**src/rtl/hazard_pkg.sv**
```systemverilog
// Shared types for the pipeline hazard controller: forwarding selects and
// controller states, plus the forwarding priority function.
package hazard_pkg;

    typedef enum logic [1:0] {
        FWD_RF = 2'b00,
        FWD_W  = 2'b01,
        FWD_M  = 2'b10
    } forward_sel_t;

    typedef enum logic [1:0] {
        RUN      = 2'b00,
        MEM_WAIT = 2'b01,
        ERROR    = 2'b10
    } hz_state_t;

    // Memory stage result is newer than writeback, so it wins when both match.
    function automatic forward_sel_t fwd_select(
        input logic [4:0] rs,
        input logic [4:0] rd_m,
        input logic       we_m,
        input logic [4:0] rd_w,
        input logic       we_w
    );
        if (we_m && (rd_m != 5'd0) && (rd_m == rs))
            return FWD_M;
        else if (we_w && (rd_w != 5'd0) && (rd_w == rs))
            return FWD_W;
        else
            return FWD_RF;
    endfunction

endpackage

```
**src/rtl/hazard_ctrl_sat_counter.sv**
```systemverilog
// Saturating up-counter used for the stall/flush performance counters.
module sat_counter #(
    parameter int W = 32
) (
    input  logic         i_Clk,
    input  logic         i_Reset,
    input  logic         i_Inc,
    output logic [W-1:0] o_Count
);

    logic [W-1:0] count_reg;

    always_ff @(posedge i_Clk or negedge i_Reset) begin
        if (!i_Reset)
            count_reg <= '0;
        else if (i_Inc && (count_reg != '1))
            count_reg <= count_reg + 1'b1;
    end

    assign o_Count = count_reg;

endmodule

```
**src/rtl/hazard_ctrl.sv**
```systemverilog
// Hazard/sequencing controller for the 5-stage RV32I pipeline: forwarding,
// load-use and data-memory wait stalls, branch flushes, timeout and perf counters.
module hazard_ctrl
    import hazard_pkg::*;
#(
    parameter int TIMEOUT_CYCLES = 16,
    parameter int CNT_W          = 32
) (
    input  logic             i_Clk,
    input  logic             i_Reset,
    input  logic [4:0]       i_Rs1D,
    input  logic [4:0]       i_Rs2D,
    input  logic [4:0]       i_Rs1E,
    input  logic [4:0]       i_Rs2E,
    input  logic [4:0]       i_RdE,
    input  logic [4:0]       i_RdM,
    input  logic [4:0]       i_RdW,
    input  logic             i_ResultSrcE0,
    input  logic             i_RegWriteM,
    input  logic             i_RegWriteW,
    input  logic             i_PCSrcE,
    input  logic             i_MemReqM,
    input  logic             i_MemAckM,
    output logic [1:0]       o_ForwardAE,
    output logic [1:0]       o_ForwardBE,
    output logic             o_StallF,
    output logic             o_StallD,
    output logic             o_StallE,
    output logic             o_StallM,
    output logic             o_FlushD,
    output logic             o_FlushE,
    output logic             o_FlushW,
    output logic             o_MemErr,
    output logic [CNT_W-1:0] o_StallCnt,
    output logic [CNT_W-1:0] o_FlushCnt
);

    localparam int WAIT_W = $clog2(TIMEOUT_CYCLES + 1);

    hz_state_t         state_reg, state_next;
    logic [WAIT_W-1:0] wait_cnt_reg, wait_cnt_next;
    logic              mem_err_reg;
    logic              mem_stall, load_stall, hold_all;

    logic [4:0]   rs_e [2];
    forward_sel_t fwd_sel [2];

    assign rs_e[0] = i_Rs1E;
    assign rs_e[1] = i_Rs2E;

    generate
        for (genvar gi = 0; gi < 2; gi++) begin : g_fwd
            assign fwd_sel[gi] = fwd_select(rs_e[gi], i_RdM, i_RegWriteM, i_RdW, i_RegWriteW);
        end
    endgenerate

    assign o_ForwardAE = fwd_sel[0];
    assign o_ForwardBE = fwd_sel[1];

    assign mem_stall  = i_MemReqM && !i_MemAckM;
    assign load_stall = i_ResultSrcE0 && (i_RdE != 5'd0) &&
                        ((i_RdE == i_Rs1D) || (i_RdE == i_Rs2D));
    assign hold_all   = mem_stall || (state_reg == ERROR);

    always_ff @(posedge i_Clk or negedge i_Reset) begin
        if (!i_Reset) begin
            state_reg    <= RUN;
            wait_cnt_reg <= '0;
            mem_err_reg  <= 1'b0;
        end else begin
            state_reg    <= state_next;
            wait_cnt_reg <= wait_cnt_next;
            mem_err_reg  <= mem_err_reg || (state_reg == ERROR);
        end
    end

    always_comb begin
        state_next    = state_reg;
        wait_cnt_next = wait_cnt_reg;
        case (state_reg)
            RUN: begin
                if (mem_stall) begin
                    state_next    = MEM_WAIT;
                    wait_cnt_next = WAIT_W'(1);
                end
            end
            MEM_WAIT: begin
                if (!mem_stall) begin
                    state_next    = RUN;
                    wait_cnt_next = '0;
                end else if (wait_cnt_reg == WAIT_W'(TIMEOUT_CYCLES)) begin
                    state_next    = ERROR;
                end else begin
                    wait_cnt_next = wait_cnt_reg + 1'b1;
                end
            end
            ERROR: state_next = ERROR;
            default: begin
                state_next    = RUN;
                wait_cnt_next = '0;
            end
        endcase
    end

    // A whole-pipe hold freezes a taken branch in Execute; it resolves on release.
    always_comb begin
        o_StallF = 1'b0;
        o_StallD = 1'b0;
        o_StallE = 1'b0;
        o_StallM = 1'b0;
        o_FlushD = 1'b0;
        o_FlushE = 1'b0;
        o_FlushW = 1'b0;
        if (hold_all) begin
            o_StallF = 1'b1;
            o_StallD = 1'b1;
            o_StallE = 1'b1;
            o_StallM = 1'b1;
            o_FlushW = 1'b1;
        end else begin
            o_StallF = load_stall && !i_PCSrcE;
            o_StallD = load_stall && !i_PCSrcE;
            o_FlushD = i_PCSrcE;
            o_FlushE = load_stall || i_PCSrcE;
        end
    end

    assign o_MemErr = mem_err_reg;

    sat_counter #(.W(CNT_W)) u_stall_cnt (
        .i_Clk   (i_Clk),
        .i_Reset (i_Reset),
        .i_Inc   (o_StallF),
        .o_Count (o_StallCnt)
    );

    sat_counter #(.W(CNT_W)) u_flush_cnt (
        .i_Clk   (i_Clk),
        .i_Reset (i_Reset),
        .i_Inc   (o_FlushE),
        .o_Count (o_FlushCnt)
    );

endmodule

```
**config.mk**
```make
export PLATFORM = ihp-sg13g2
export DESIGN_NAME = hazard_ctrl
export DESIGN_NICKNAME = d
export VERILOG_FILES = /design/src/rtl/hazard_pkg.sv /design/src/rtl/hazard_ctrl_sat_counter.sv /design/src/rtl/hazard_ctrl.sv
export SDC_FILE = /design/constraint.sdc
export NUM_CORES = 1
export LEC_CHECK = 0
export BUFFER_PORTS_ARGS = -buffer_cell sg13g2_buf_2
export CAP_MARGIN = 10
export CORE_ASPECT_RATIO = 0.5
export CORE_MARGIN = 30
export CORE_UTILIZATION = 50
export CTS_CLUSTER_DIAMETER = 30
export CTS_CLUSTER_SIZE = 5
export DETAILED_ROUTE_END_ITERATION = 8
export GPL_TIMING_DRIVEN = 0
export PLACE_DENSITY_LB_ADDON = 0.25
export SYNTH_ARGS = -nofsm -noshare
export SYNTH_HDL_FRONTEND = slang
export SYNTH_HIERARCHICAL = 1
export SYNTH_SLANG_ARGS = --single-unit
```
**constraint.sdc**
```tcl
create_clock -name i_Clk -period 5.21 [get_ports i_Clk]
set_input_delay 1.042 -clock i_Clk [delete_from_list [all_inputs] [get_ports i_Clk]]
set_output_delay 1.042 -clock i_Clk [all_outputs]
set_load 0.03 [all_outputs]
```
==> results of run 1 <==
-- layout by cell type, fill, tap and decap left out, types with 3 or more instances in the layout --
cell	n
buf_2	118
dfrbpq_1	72
nand2_1	40
nand3_1	34
xor2_1	33
xnor2_1	31
inv_1	27
nor2_1	27
buf_1	18
nand4_1	17
o21ai_1	16
buf_16	16
a21oi_1	16
mux2_1	15
nor4_1	12
nor3_1	12
and4_1	8
nand2b_1	7
and2_1	7
or4_1	6
or2_1	5
or3_2	4
nor3_2	4
a22oi_1	3
-- final cells by class --
class | instances | area share, %
repair buffers | 132 | 12.98
multi-input cells | 305 | 37.14
inverters | 19 | 1.145
clock inverters | 8 | 0.4821
clock buffers | 17 | 8.297
flip-flops and latches | 72 | 39.05
plain buffers | 7 | 0.9040
-- path summary, 6_finish.rpt --
kind / end / slack (ns)
worst max-delay path: o_StallF / 2.07
worst min-delay path: o_MemErr$_DFF_PN0_ / 0.28
worst max register to register: u_flush_cnt/o_Count[31]$_DFFE_PN0P_ / 3.10
worst min register to register: o_MemErr$_DFF_PN0_ / 0.28
max in group asynchronous: u_stall_cnt/o_Count[27]$_DFFE_PN0P_ / 3.53
min in group asynchronous: u_stall_cnt/o_Count[25]$_DFFE_PN0P_ / 1.14
-- worst max-delay path, cell delays in order --
cell and delay (ns):
buf_2 0.07, xor2_1 0.11, nor3_1 0.11, a22oi_1 0.11, o21ai_1 0.21, buf_1 0.22
buf_1 0.11, buf_2 0.11
-- cell families after synthesis --
family | share of synthesized area [%]
muxes | 3.851
and+or+nand+nor | 25.91
AOI/OAI and AO/OA | 4.568
xor gates and xnor gates | 13.15
DFF | 49.91
buffers and inverters | 2.619
-- routing by layer --
layer	vias up	routed length, um
Metal3	33	7435
Metal4	0	123
Metal2	1474	8158
Metal5	-	0
Metal1	1774	-
-- metrics by stage --
step | worst slack [ns] | utilization [%] | hold WS, ns
after floorplan | 2.140 | - | 0.2921
after global placement | 1.997 | 58.41 | 0.2717
after detailed placement | 2.041 | 59.14 | 0.2752
after CTS | 2.040 | 64.83 | 0.2827
after global routing | 1.948 | 64.83 | 0.3026
final | 2.067 | 64.83 | 0.2792
-- synth_stat cells --
cell      count  area share (%)
nand2b_1      7            0.90
and4_1        8             1.6
inv_1        19             1.5
nor4_2        2            0.62
buf_1         4            0.41
nor3_1       12             1.5
dfrbpq_1     72              50
or3_2         4            0.82
buf_8         1            0.33
xnor2_1      31             6.4
buf_4         2            0.41
o21ai_1      16             2.1
and2_1        7            0.90
a21oi_1      16             2.1
nand2_1      40             4.1
nor2_1       27             2.8
nor2b_1       2            0.26
and3_1        2            0.36
nand3_1      34             4.4
or2_1         5            0.64
nor3_2        4            0.92
nor4_1       12             1.8
mux2_1       15             3.9
or4_1         6             1.2
a22oi_1       3            0.46
or3_1         2            0.36
xor2_1       33             6.8
nand4_1      17             2.6
-- where the power goes --
part	internal, uW	switching, uW
clock network	463	187
logic	67.1	97.5
registers	797	38.4
==> flow_summary_export.csv, run 1 <==
group,metric,value,unit
drt,drc,0,
placed_design,dpl_cell_area,0.008239,mm^2
synthesis,synth-seq-area-share,49.91,%
critical_path,startpoint,"i_RdE[4]",
timing,hold_violations,0,
cells_and_area,antennaDiodeCount,0,
grt,antenna_found_initial,0,
critical_path,rr_worst_depth,10,
critical_path,arrival,2.10,ns
placed_design,routabilityCongestion,0.6044,
synthesis,yosysWarnings,5,
clock_network,cts.path.max_buffers,2,
clock_network,cts_root_buf,"buf_8",
placed_design,numPlacedInstances,535,
hold_path,hp-class,"flop to flop",
power_and_ir_drop,p_leak,0.3744,uW
clock_network,ctsHoldBuffers,0,
timing,finClkSkew,0.005660,ns
grt,grt.total_usage,6.342,%
die,dieArea,0.03287,mm^2
die,coreArea,0.01393,mm^2
die,rows,22,
synthesis,syn_area,0.007067,mm^2
drt,drtPass1Iterations,4,
drt,wl_per_cell,28.07,um
timing,fanout_violations,1,
timing,setup_viol,0,
critical_path,critPathLaunchType,"input pin",
cells_and_area,layout.nets,597,
timing,min_period,3.143,ns
drt,viasPerCell,5.859,
clock_network,insertion_delay,0.29,ns
grt,grt_pass1_wl,23700,um
drt,ant_nets,0,
clock_network,cts.clk_slew.worst_paths,0.03,ns
clock_network,cts_num_sinks,72,
cells_and_area,multi_input_area,0.003355,mm^2
critical_path,endpoint_kind,"output port",
clock_network,post-cts-setup-buffer-count,0,
die,io_pins,119,
synthesis,netlist_instances,403,
hold_path,holdPathStages,1,
power_and_ir_drop,p_total,1650,uW
power_and_ir_drop,cellPowerDensity,182.7,mW/mm^2
grt,grt_pass1_vias,3455,
die,nWellTaps,0,
cells_and_area,area_delta_synth_final,27.80,%
cells_and_area,drive_above_1_share,26.43,%
placed_design,dpl.hpwl,12610,um
synthesis,ys_ff_latch,72,
clock_network,cts_max_level,4,
clock_network,cts_tree,"done",
placed_design,portBuffers,118,
die,initial_core_util,50.73,%
synthesis,synth_fp_nets,446,
grt,grt-ovfl-total,0,
timing,rsz0062_at_grt,"no",
drt,wl,15720,um
power_and_ir_drop,ir_worst_vdd,3.587,mV
timing,fmax,318.2,MHz
grt,gr-usage-metal3,10.89,%
timing,tightestPinTransition,0.3872,ns
status,status,"finished with violations",
grt,grt_max_degree,17,
drt,drt_iter0_markers,221,
cells_and_area,seq_area,0.003527,mm^2
timing,finalMaxSlewViolations,0,
grt,use_metal4,0,%
cells_and_area,nFillCells,659,
cells_and_area,design_area,0.009032,mm^2
die,die_h,144.1,um
status,violations,"max-fanout violations",
synthesis,avgSynthCellArea,17.54,um^2
grt,busiest_layer,"Metal2",
clock_network,postCtsResizedCells,0,
critical_path,cp_data_required_time,4.17,ns
timing,relSlewSlack,84.56,%
timing,tns,0,ns
critical_path,rr_startpoint,"state_reg[0]$_DFFE_PN0P_",
timing,period_share,60.33,%
drt,num_vias,3281,
die,die_w,228.1,um
critical_path,cp_max_fo,8,
synthesis,ys_types,28,
hold_path,hp-start,"o_MemErr$_DFF_PN0_",
clock_network,cts_made_buffers,17,
job,maxCapViolCount,0,
critical_path,crit_type,"input pin to output port",
cells_and_area,final_cells,560,
grt,metal2_usage,14.82,%
Note: power is estimated with default switching activity, not from simulation.
==> inputs of run 2 (changes only) <==
- CORE_UTILIZATION: 50 -> 48
- clock period: 5.21 -> 2.6 ns (I/O delays scaled with it)
==> flow_summary_export.csv, run 2 (synthesis gave the netlist of run 1 again) <==
group,metric,value,unit
status,status,"finished with violations",
status,violations,"max-fanout violations",
drt,viasPerCell,5.873,
timing,fmax,454.3,MHz
die,die_w,231.6,um
timing,min_period,2.201,ns
critical_path,cp_max_fo,8,
die,rows,22,
placed_design,dpl_cell_area,0.008239,mm^2
cells_and_area,layout_common_cells,"buf_2 (118), dfrbpq_1 (72), nand2_1 (40), nand3_1 (34), xor2_1 (33)",
drt,ant_nets,0,
timing,period_share,84.66,%
grt,grt_pass1_vias,3457,
critical_path,critical-path-slowest-cell,"o21ai_1",
clock_network,cts.path.max_buffers,2,
drt,wl_per_cell,28.08,um
clock_network,cts_num_sinks,72,
critical_path,critPathMaxStageDelay,0.38,ns
clock_network,cts_max_level,4,
die,initial_core_util,49.59,%
timing,finalMaxSlewViolations,0,
critical_path,critPathLaunchType,"input pin",
power_and_ir_drop,ir_worst_vdd,5.471,mV
die,io_pins,119,
cells_and_area,layout.nets,597,
hold_path,holdPathStages,1,
critical_path,rr_worst_depth,10,
cells_and_area,antennaDiodeCount,0,
hold_path,hp-class,"flop to flop",
critical_path,arrival,2.38,ns
grt,antenna_found_initial,0,
clock_network,post-cts-setup-buffer-count,0,
power_and_ir_drop,cellPowerDensity,365.3,mW/mm^2
critical_path,cp_data_required_time,2.78,ns
cells_and_area,final_common_cell,"buf_2",
die,nWellTaps,0,
placed_design,numPlacedInstances,535,
timing,tns,0,ns
critical_path,rr_startpoint,"state_reg[0]$_DFFE_PN0P_",
critical_path,cp_cell_sequence,"buf_2 > xor2_1 > nor3_1 > a22oi_1 > o21ai_1 > and4_1 > nand2_1 > nor3_2 > nand4_1 > mux2_1",
drt,wl,15720,um
hold_path,hp-start,"o_MemErr$_DFF_PN0_",
die,dieArea,0.03377,mm^2
clock_network,cts_tree,"done",
cells_and_area,final_cells,560,
clock_network,cts_made_buffers,17,
cells_and_area,design_area,0.009032,mm^2
clock_network,cts.clk_slew.worst_paths,0.03,ns
job,maxCapViolCount,0,
critical_path,r2r_end,"u_flush_cnt/o_Count[30]$_DFFE_PN0P_",
drt,num_vias,3289,
grt,grt.total_usage,6.168,%
cells_and_area,area_delta_synth_final,27.80,%
grt,grt_max_degree,17,
drt,drc,0,
timing,hold_violations,0,
placed_design,routabilityCongestion,0.5723,
critical_path,crit_type,"input pin to flop",
critical_path,reg2reg_slack,0.46,ns
timing,rsz0062_at_grt,"no",
cells_and_area,nFillCells,702,
grt,grt-ovfl-total,0,
drt,drtPass1Iterations,4,
hold_path,holdPathEnd,"o_MemErr$_DFF_PN0_",
die,die_h,145.8,um
placed_design,portBuffers,118,
clock_network,cts_root_buf,"buf_8",
placed_design,dpl.hpwl,12790,um
critical_path,endpoint_kind,"flop",
grt,grt_pass1_wl,23690,um
timing,setup_viol,0,
timing,relSlewSlack,83.22,%
clock_network,ctsHoldBuffers,0,
power_and_ir_drop,p_leak,0.3886,uW
cells_and_area,drive_above_1_share,26.43,%
timing,tightestPinTransition,0.4208,ns
drt,drt_iter0_markers,241,
die,coreArea,0.01425,mm^2
clock_network,postCtsResizedCells,0,
clock_network,insertion_delay,0.29,ns
timing,finClkSkew,0.006144,ns
timing,fanout_violations,1,
## run 2: cell counts in the layout (fill, tap and decap cells not counted)
Identical to the previous run, type by type.
## run 2: cell type report
| class | instances | area [um^2] | share of cell area, % |
|---|---|---|---|
| clock inverter | 8 | 43.55 | 0.4821 |
| multi-input combinational | 305 | 3355 | 37.14 |
| clock buffer | 17 | 749.3 | 8.297 |
| sequential | 72 | 3527 | 39.05 |
| inverter | 19 | 103.4 | 1.145 |
| timing repair buffer | 132 | 1172 | 12.98 |
| buffer | 7 | 81.65 | 0.9040 |
## run 2: worst max-delay path: cells and delay by family
| family | cells | cell delay [ns] |
|---|---|---|
| buf+inv | 1 | 0.08 |
| simple gates | 5 | 1.01 |
| compound gates | 2 | 0.50 |
| mux | 1 | 0.17 |
| xor+xnor | 1 | 0.11 |
## run 2: through the flow
stage / utilization [%] / hold slack, ns / worst slack [ns] / power (uW)
2_1_floorplan: - / 0.2921 / 0.2308 / 1855
3_3_place_gp: 57.10 / 0.2717 / 0.1365 / 2006
3_5_place_dp: 57.82 / 0.2774 / 0.1296 / 2018
4_1_cts: 63.38 / 0.2848 / 0.4291 / 3324
5_1_grt: 63.38 / 0.2903 / 0.2397 / 3401
6_report: 63.38 / 0.2803 / 0.3990 / 3300
## run 2: worst max-delay path by stage
stage | from | to | slack (ns) | cells past startpoint
CTS | i_RdE[4] | u_flush_cnt/o_Count[30]$_DFFE_PN0P_ | 0.43 | 10
global route | i_RdE[4] | u_stall_cnt/o_Count[30]$_DFFE_PN0P_ | 0.24 | 11
floorplan | i_MemAckM | u_flush_cnt/o_Count[30]$_DFFE_PN0P_ | 0.23 | 10
finish | i_RdE[4] | u_flush_cnt/o_Count[30]$_DFFE_PN0P_ | 0.40 | 10
global placement | i_RdE[4] | u_stall_cnt/o_Count[30]$_DFFE_PN0P_ | 0.14 | 10
detailed placement | i_RdE[4] | u_flush_cnt/o_Count[30]$_DFFE_PN0P_ | 0.13 | 10
## run 2: layer usage
| metal | up-vias | GRT usage (%) | wire length, um |
|---|---|---|---|
| Metal2 | 1489 | 15.42 | 8716 |
| Metal1 | 1775 | - | - |
| Metal4 | 2 | 0 | 112 |
| Metal3 | 23 | 9.859 | 6880 |
| Metal5 | - | 0 | 12 |
## run 2: power breakdown
group          switching [uW]  internal, uW
combinational             193           134
clock                     370           928
sequential               77.8          1600
total                     641          2660
==> inputs of run 3 (changes only) <==
- ABC_AREA: not set -> 1
- CORE_UTILIZATION: 48 -> 49
- clock period: 2.6 -> 1.8 ns (I/O delays scaled with it)
==> flow_summary_export.csv, run 3 <==
group,metric,value,unit
critical_path,cp_max_fo,8,
die,die_h,149.4,um
synthesis,ys_types,29,
critical_path,critPathLaunchType,"flop",
power_and_ir_drop,p_leak,0.3450,uW
timing,setup_viol,63,
cells_and_area,multi_input_area,0.004171,mm^2
drt,drc,0,
cells_and_area,layout_common_cells,"buf_2 (127), buf_1 (96), nand2_2 (67), nand2_1 (62)",
timing,rsz0062_at_grt,"yes",
cells_and_area,drive_above_1_share,38.51,%
cells_and_area,postLayoutCoreUtil,75.95,%
cells_and_area,area_delta_synth_final,50.42,%
critical_path,crit_family,"simple AND/OR/NAND/NOR gates",
grt,grt-ovfl-total,0,
power_and_ir_drop,cellPowerDensity,359.7,mW/mm^2
hold_path,holdPathEnd,"state_reg[0]$_DFFE_PN0P_",
timing,finalMaxSlewViolations,0,
critical_path,arrival,2.26,ns
die,dieArea,0.03569,mm^2
die,rows,23,
placed_design,routabilityCongestion,0.5568,
die,coreArea,0.01552,mm^2
clock_network,cts_root_buf,"buf_8",
timing,fanout_violations,1,
die,initial_core_util,50.49,%
power_and_ir_drop,ir_worst_vdd,8.091,mV
critical_path,crit_type,"flop to flop",
synthesis,avgSynthCellArea,14.41,um^2
critical_path,cp_common_cell,"nor3_2",
synthesis,synth-seq-area-share,45.00,%
drt,wl_per_cell,27.29,um
synthesis,synth_fp_nets,587,
placed_design,dpl.hpwl,14540,um
critical_path,rr_worst_depth,15,
cells_and_area,antennaDiodeCount,0,
clock_network,cts.path.max_buffers,2,
drt,ant_nets,0,
timing,tns,-15.31,ns
synthesis,yosys-top-cells-count,"nand2_1 (123), dfrbpq_1 (72), inv_1 (58)",
hold_path,hp-class,"input pin to flop",
grt,grt.total_usage,7.847,%
synthesis,synth_top_area_cell,"dfrbpq_1",
clock_network,cts_tree,"done",
critical_path,critPathMaxStageDelay,0.20,ns
grt,antenna_found_initial,0,
synthesis,ys_top_cells_by_area,"dfrbpq_1 (45%), nand2_1 (11%), xnor2_1 (9.1%)",
placed_design,dpl_cell_area,0.009143,mm^2
synthesis,ys_ff_latch,72,
clock_network,cts_num_sinks,72,
timing,hold_violations,0,
critical_path,reg2reg_slack,-0.29,ns
critical_path,cp_cell_sequence,"nand2_2 > nor3_2 > nand4_1 > nor3_2 > nand3_1 > nor3_2 > nand3_1 > nor3_2 > nand4_1 > buf_4 > buf_16 > nand2_2 > buf_8 > buf_16 > xnor2_1",
die,die_w,238.9,um
die,io_pins,119,
clock_network,cts_max_level,4,
die,nWellTaps,0,
job,maxCapViolCount,0,
power_and_ir_drop,p_total,4241,uW
hold_path,holdPathStages,4,
critical_path,r2r_end,"u_stall_cnt/o_Count[0]$_DFFE_PN0P_",
status,violations,"max-fanout violations, negative setup slack",
timing,finClkSkew,0.009004,ns
timing,min_period,2.091,ns
critical_path,critical-path-slowest-cell,"nand4_1",
synthesis,yosysWarnings,5,
clock_network,insertion_delay,0.30,ns
timing,tightestPinTransition,0.2635,ns
placed_design,portBuffers,118,
critical_path,rr_startpoint,"u_stall_cnt/o_Count[1]$_DFFE_PN0P_",
drt,viasPerCell,5.714,
clock_network,cts.clk_slew.worst_paths,0.03,ns
critical_path,endpoint_kind,"flop",
critical_path,cp_data_required_time,1.97,ns
grt,grt_max_degree,17,
placed_design,place_ws,-0.8407,ns
cells_and_area,design_area,0.01179,mm^2
cells_and_area,nFillCells,628,
grt,grt_pass1_wl,31810,um
grt,grt_pass1_vias,4578,
cells_and_area,final_common_cell,"buf_2",
timing,relSlewSlack,89.49,%
clock_network,cts_made_buffers,17,
cells_and_area,layout.nets,835,
hold_path,hp-start,"i_MemAckM",
drt,drt_iter0_markers,420,
synthesis,syn_area,0.007838,mm^2
critical_path,path_buf_inv,4,
timing,setup_ws,-0.2913,ns
drt,wl,21970,um
synthesis,yosysMostFrequentCell,"nand2_1",
synthesis,synthFlopType,"dfrbpq_1",
synthesis,netlist_instances,544,
cells_and_area,seq_area,0.003553,mm^2
synthesis,yosys.area.top_type_share,45.00,%
status,status,"finished with violations",
drt,drtPass1Iterations,4,
drt,num_vias,4600,
timing,fmax,478.2,MHz
timing,period_share,116.2,%
## run 3: power breakdown
| part | internal, uW | switching [uW] | total, uW |
|---|---|---|---|
| clock network | 1390 | 598 | 1980 |
| registers | 2140 | 0 | 2140 |
| logic | 56.1 | 65.1 | 121 |
| total | 3580 | 663 | 4240 |
## run 3: worst min-delay path, delay by kind of cell
kind            cells  cell delay, ns
simple gates        2            0.08
buf+inv             1            0.06
compound gates      1            0.03
## run 3: area by class of cell
class | count | area share, %
clock inverter | 8 | 0.3693
timing repair buffer | 229 | 21.04
inverter | 59 | 2.955
clock buffer | 24 | 6.787
multi-input combinational | 394 | 35.38
sequential | 72 | 30.13
buffer | 19 | 3.339
## run 3: worst max-delay path by stage
stage | from | endpoint | cells after the start
2_1_floorplan | u_stall_cnt/o_Count[1]$_DFFE_PN0P_ | u_stall_cnt/o_Count[0]$_DFFE_PN0P_ | 13
3_3_place_gp | u_stall_cnt/o_Count[1]$_DFFE_PN0P_ | u_stall_cnt/o_Count[0]$_DFFE_PN0P_ | 13
3_5_place_dp | u_flush_cnt/o_Count[2]$_DFFE_PN0P_ | u_flush_cnt/o_Count[0]$_DFFE_PN0P_ | 15
4_1_cts | u_stall_cnt/o_Count[0]$_DFFE_PN0P_ | u_stall_cnt/o_Count[1]$_DFFE_PN0P_ | 15
5_1_grt | u_stall_cnt/o_Count[1]$_DFFE_PN0P_ | u_stall_cnt/o_Count[0]$_DFFE_PN0P_ | 15
6_report | u_stall_cnt/o_Count[1]$_DFFE_PN0P_ | u_stall_cnt/o_Count[0]$_DFFE_PN0P_ | 15
## run 3: logic make-up (layout without fill, tap and decap cells)
family | Yosys count | after routing | synth area share (%)
xor+xnor | 64 | 64 | 11.85
compound gates | 42 | 42 | 4.884
simple gates | 288 | 288 | 31.46
buf+inv | 78 | 339 | 6.806
flops | 72 | 72 | 45.00
## run 3: repair_timing
item | CTS | global route
setup buffers | 85 | 16
hold buffers | 0 | 0
gates resized for setup | 103 | 87
pin swaps | 33 | 32
endpoints found under the setup margin | 64 | 64
## run 3: layer usage
metal | vias to the layer above | wire (um) | track usage (%)
Metal1 | 2298 | - | -
Metal2 | 2126 | 12700 | 21.60
Metal3 | 176 | 8093 | 10.66
Metal4 | 0 | 1177 | 0.6231
Metal5 | - | 0 | 0
## run 3: stage by stage
step | instances | hold slack (ns)
6_report | 805 | 0.2646
2_1_floorplan | 544 | 0.2674
4_1_cts | 795 | 0.2465
5_1_grt | 805 | 0.2440
3_5_place_dp | 690 | 0.2810
3_3_place_gp | 662 | 0.2729
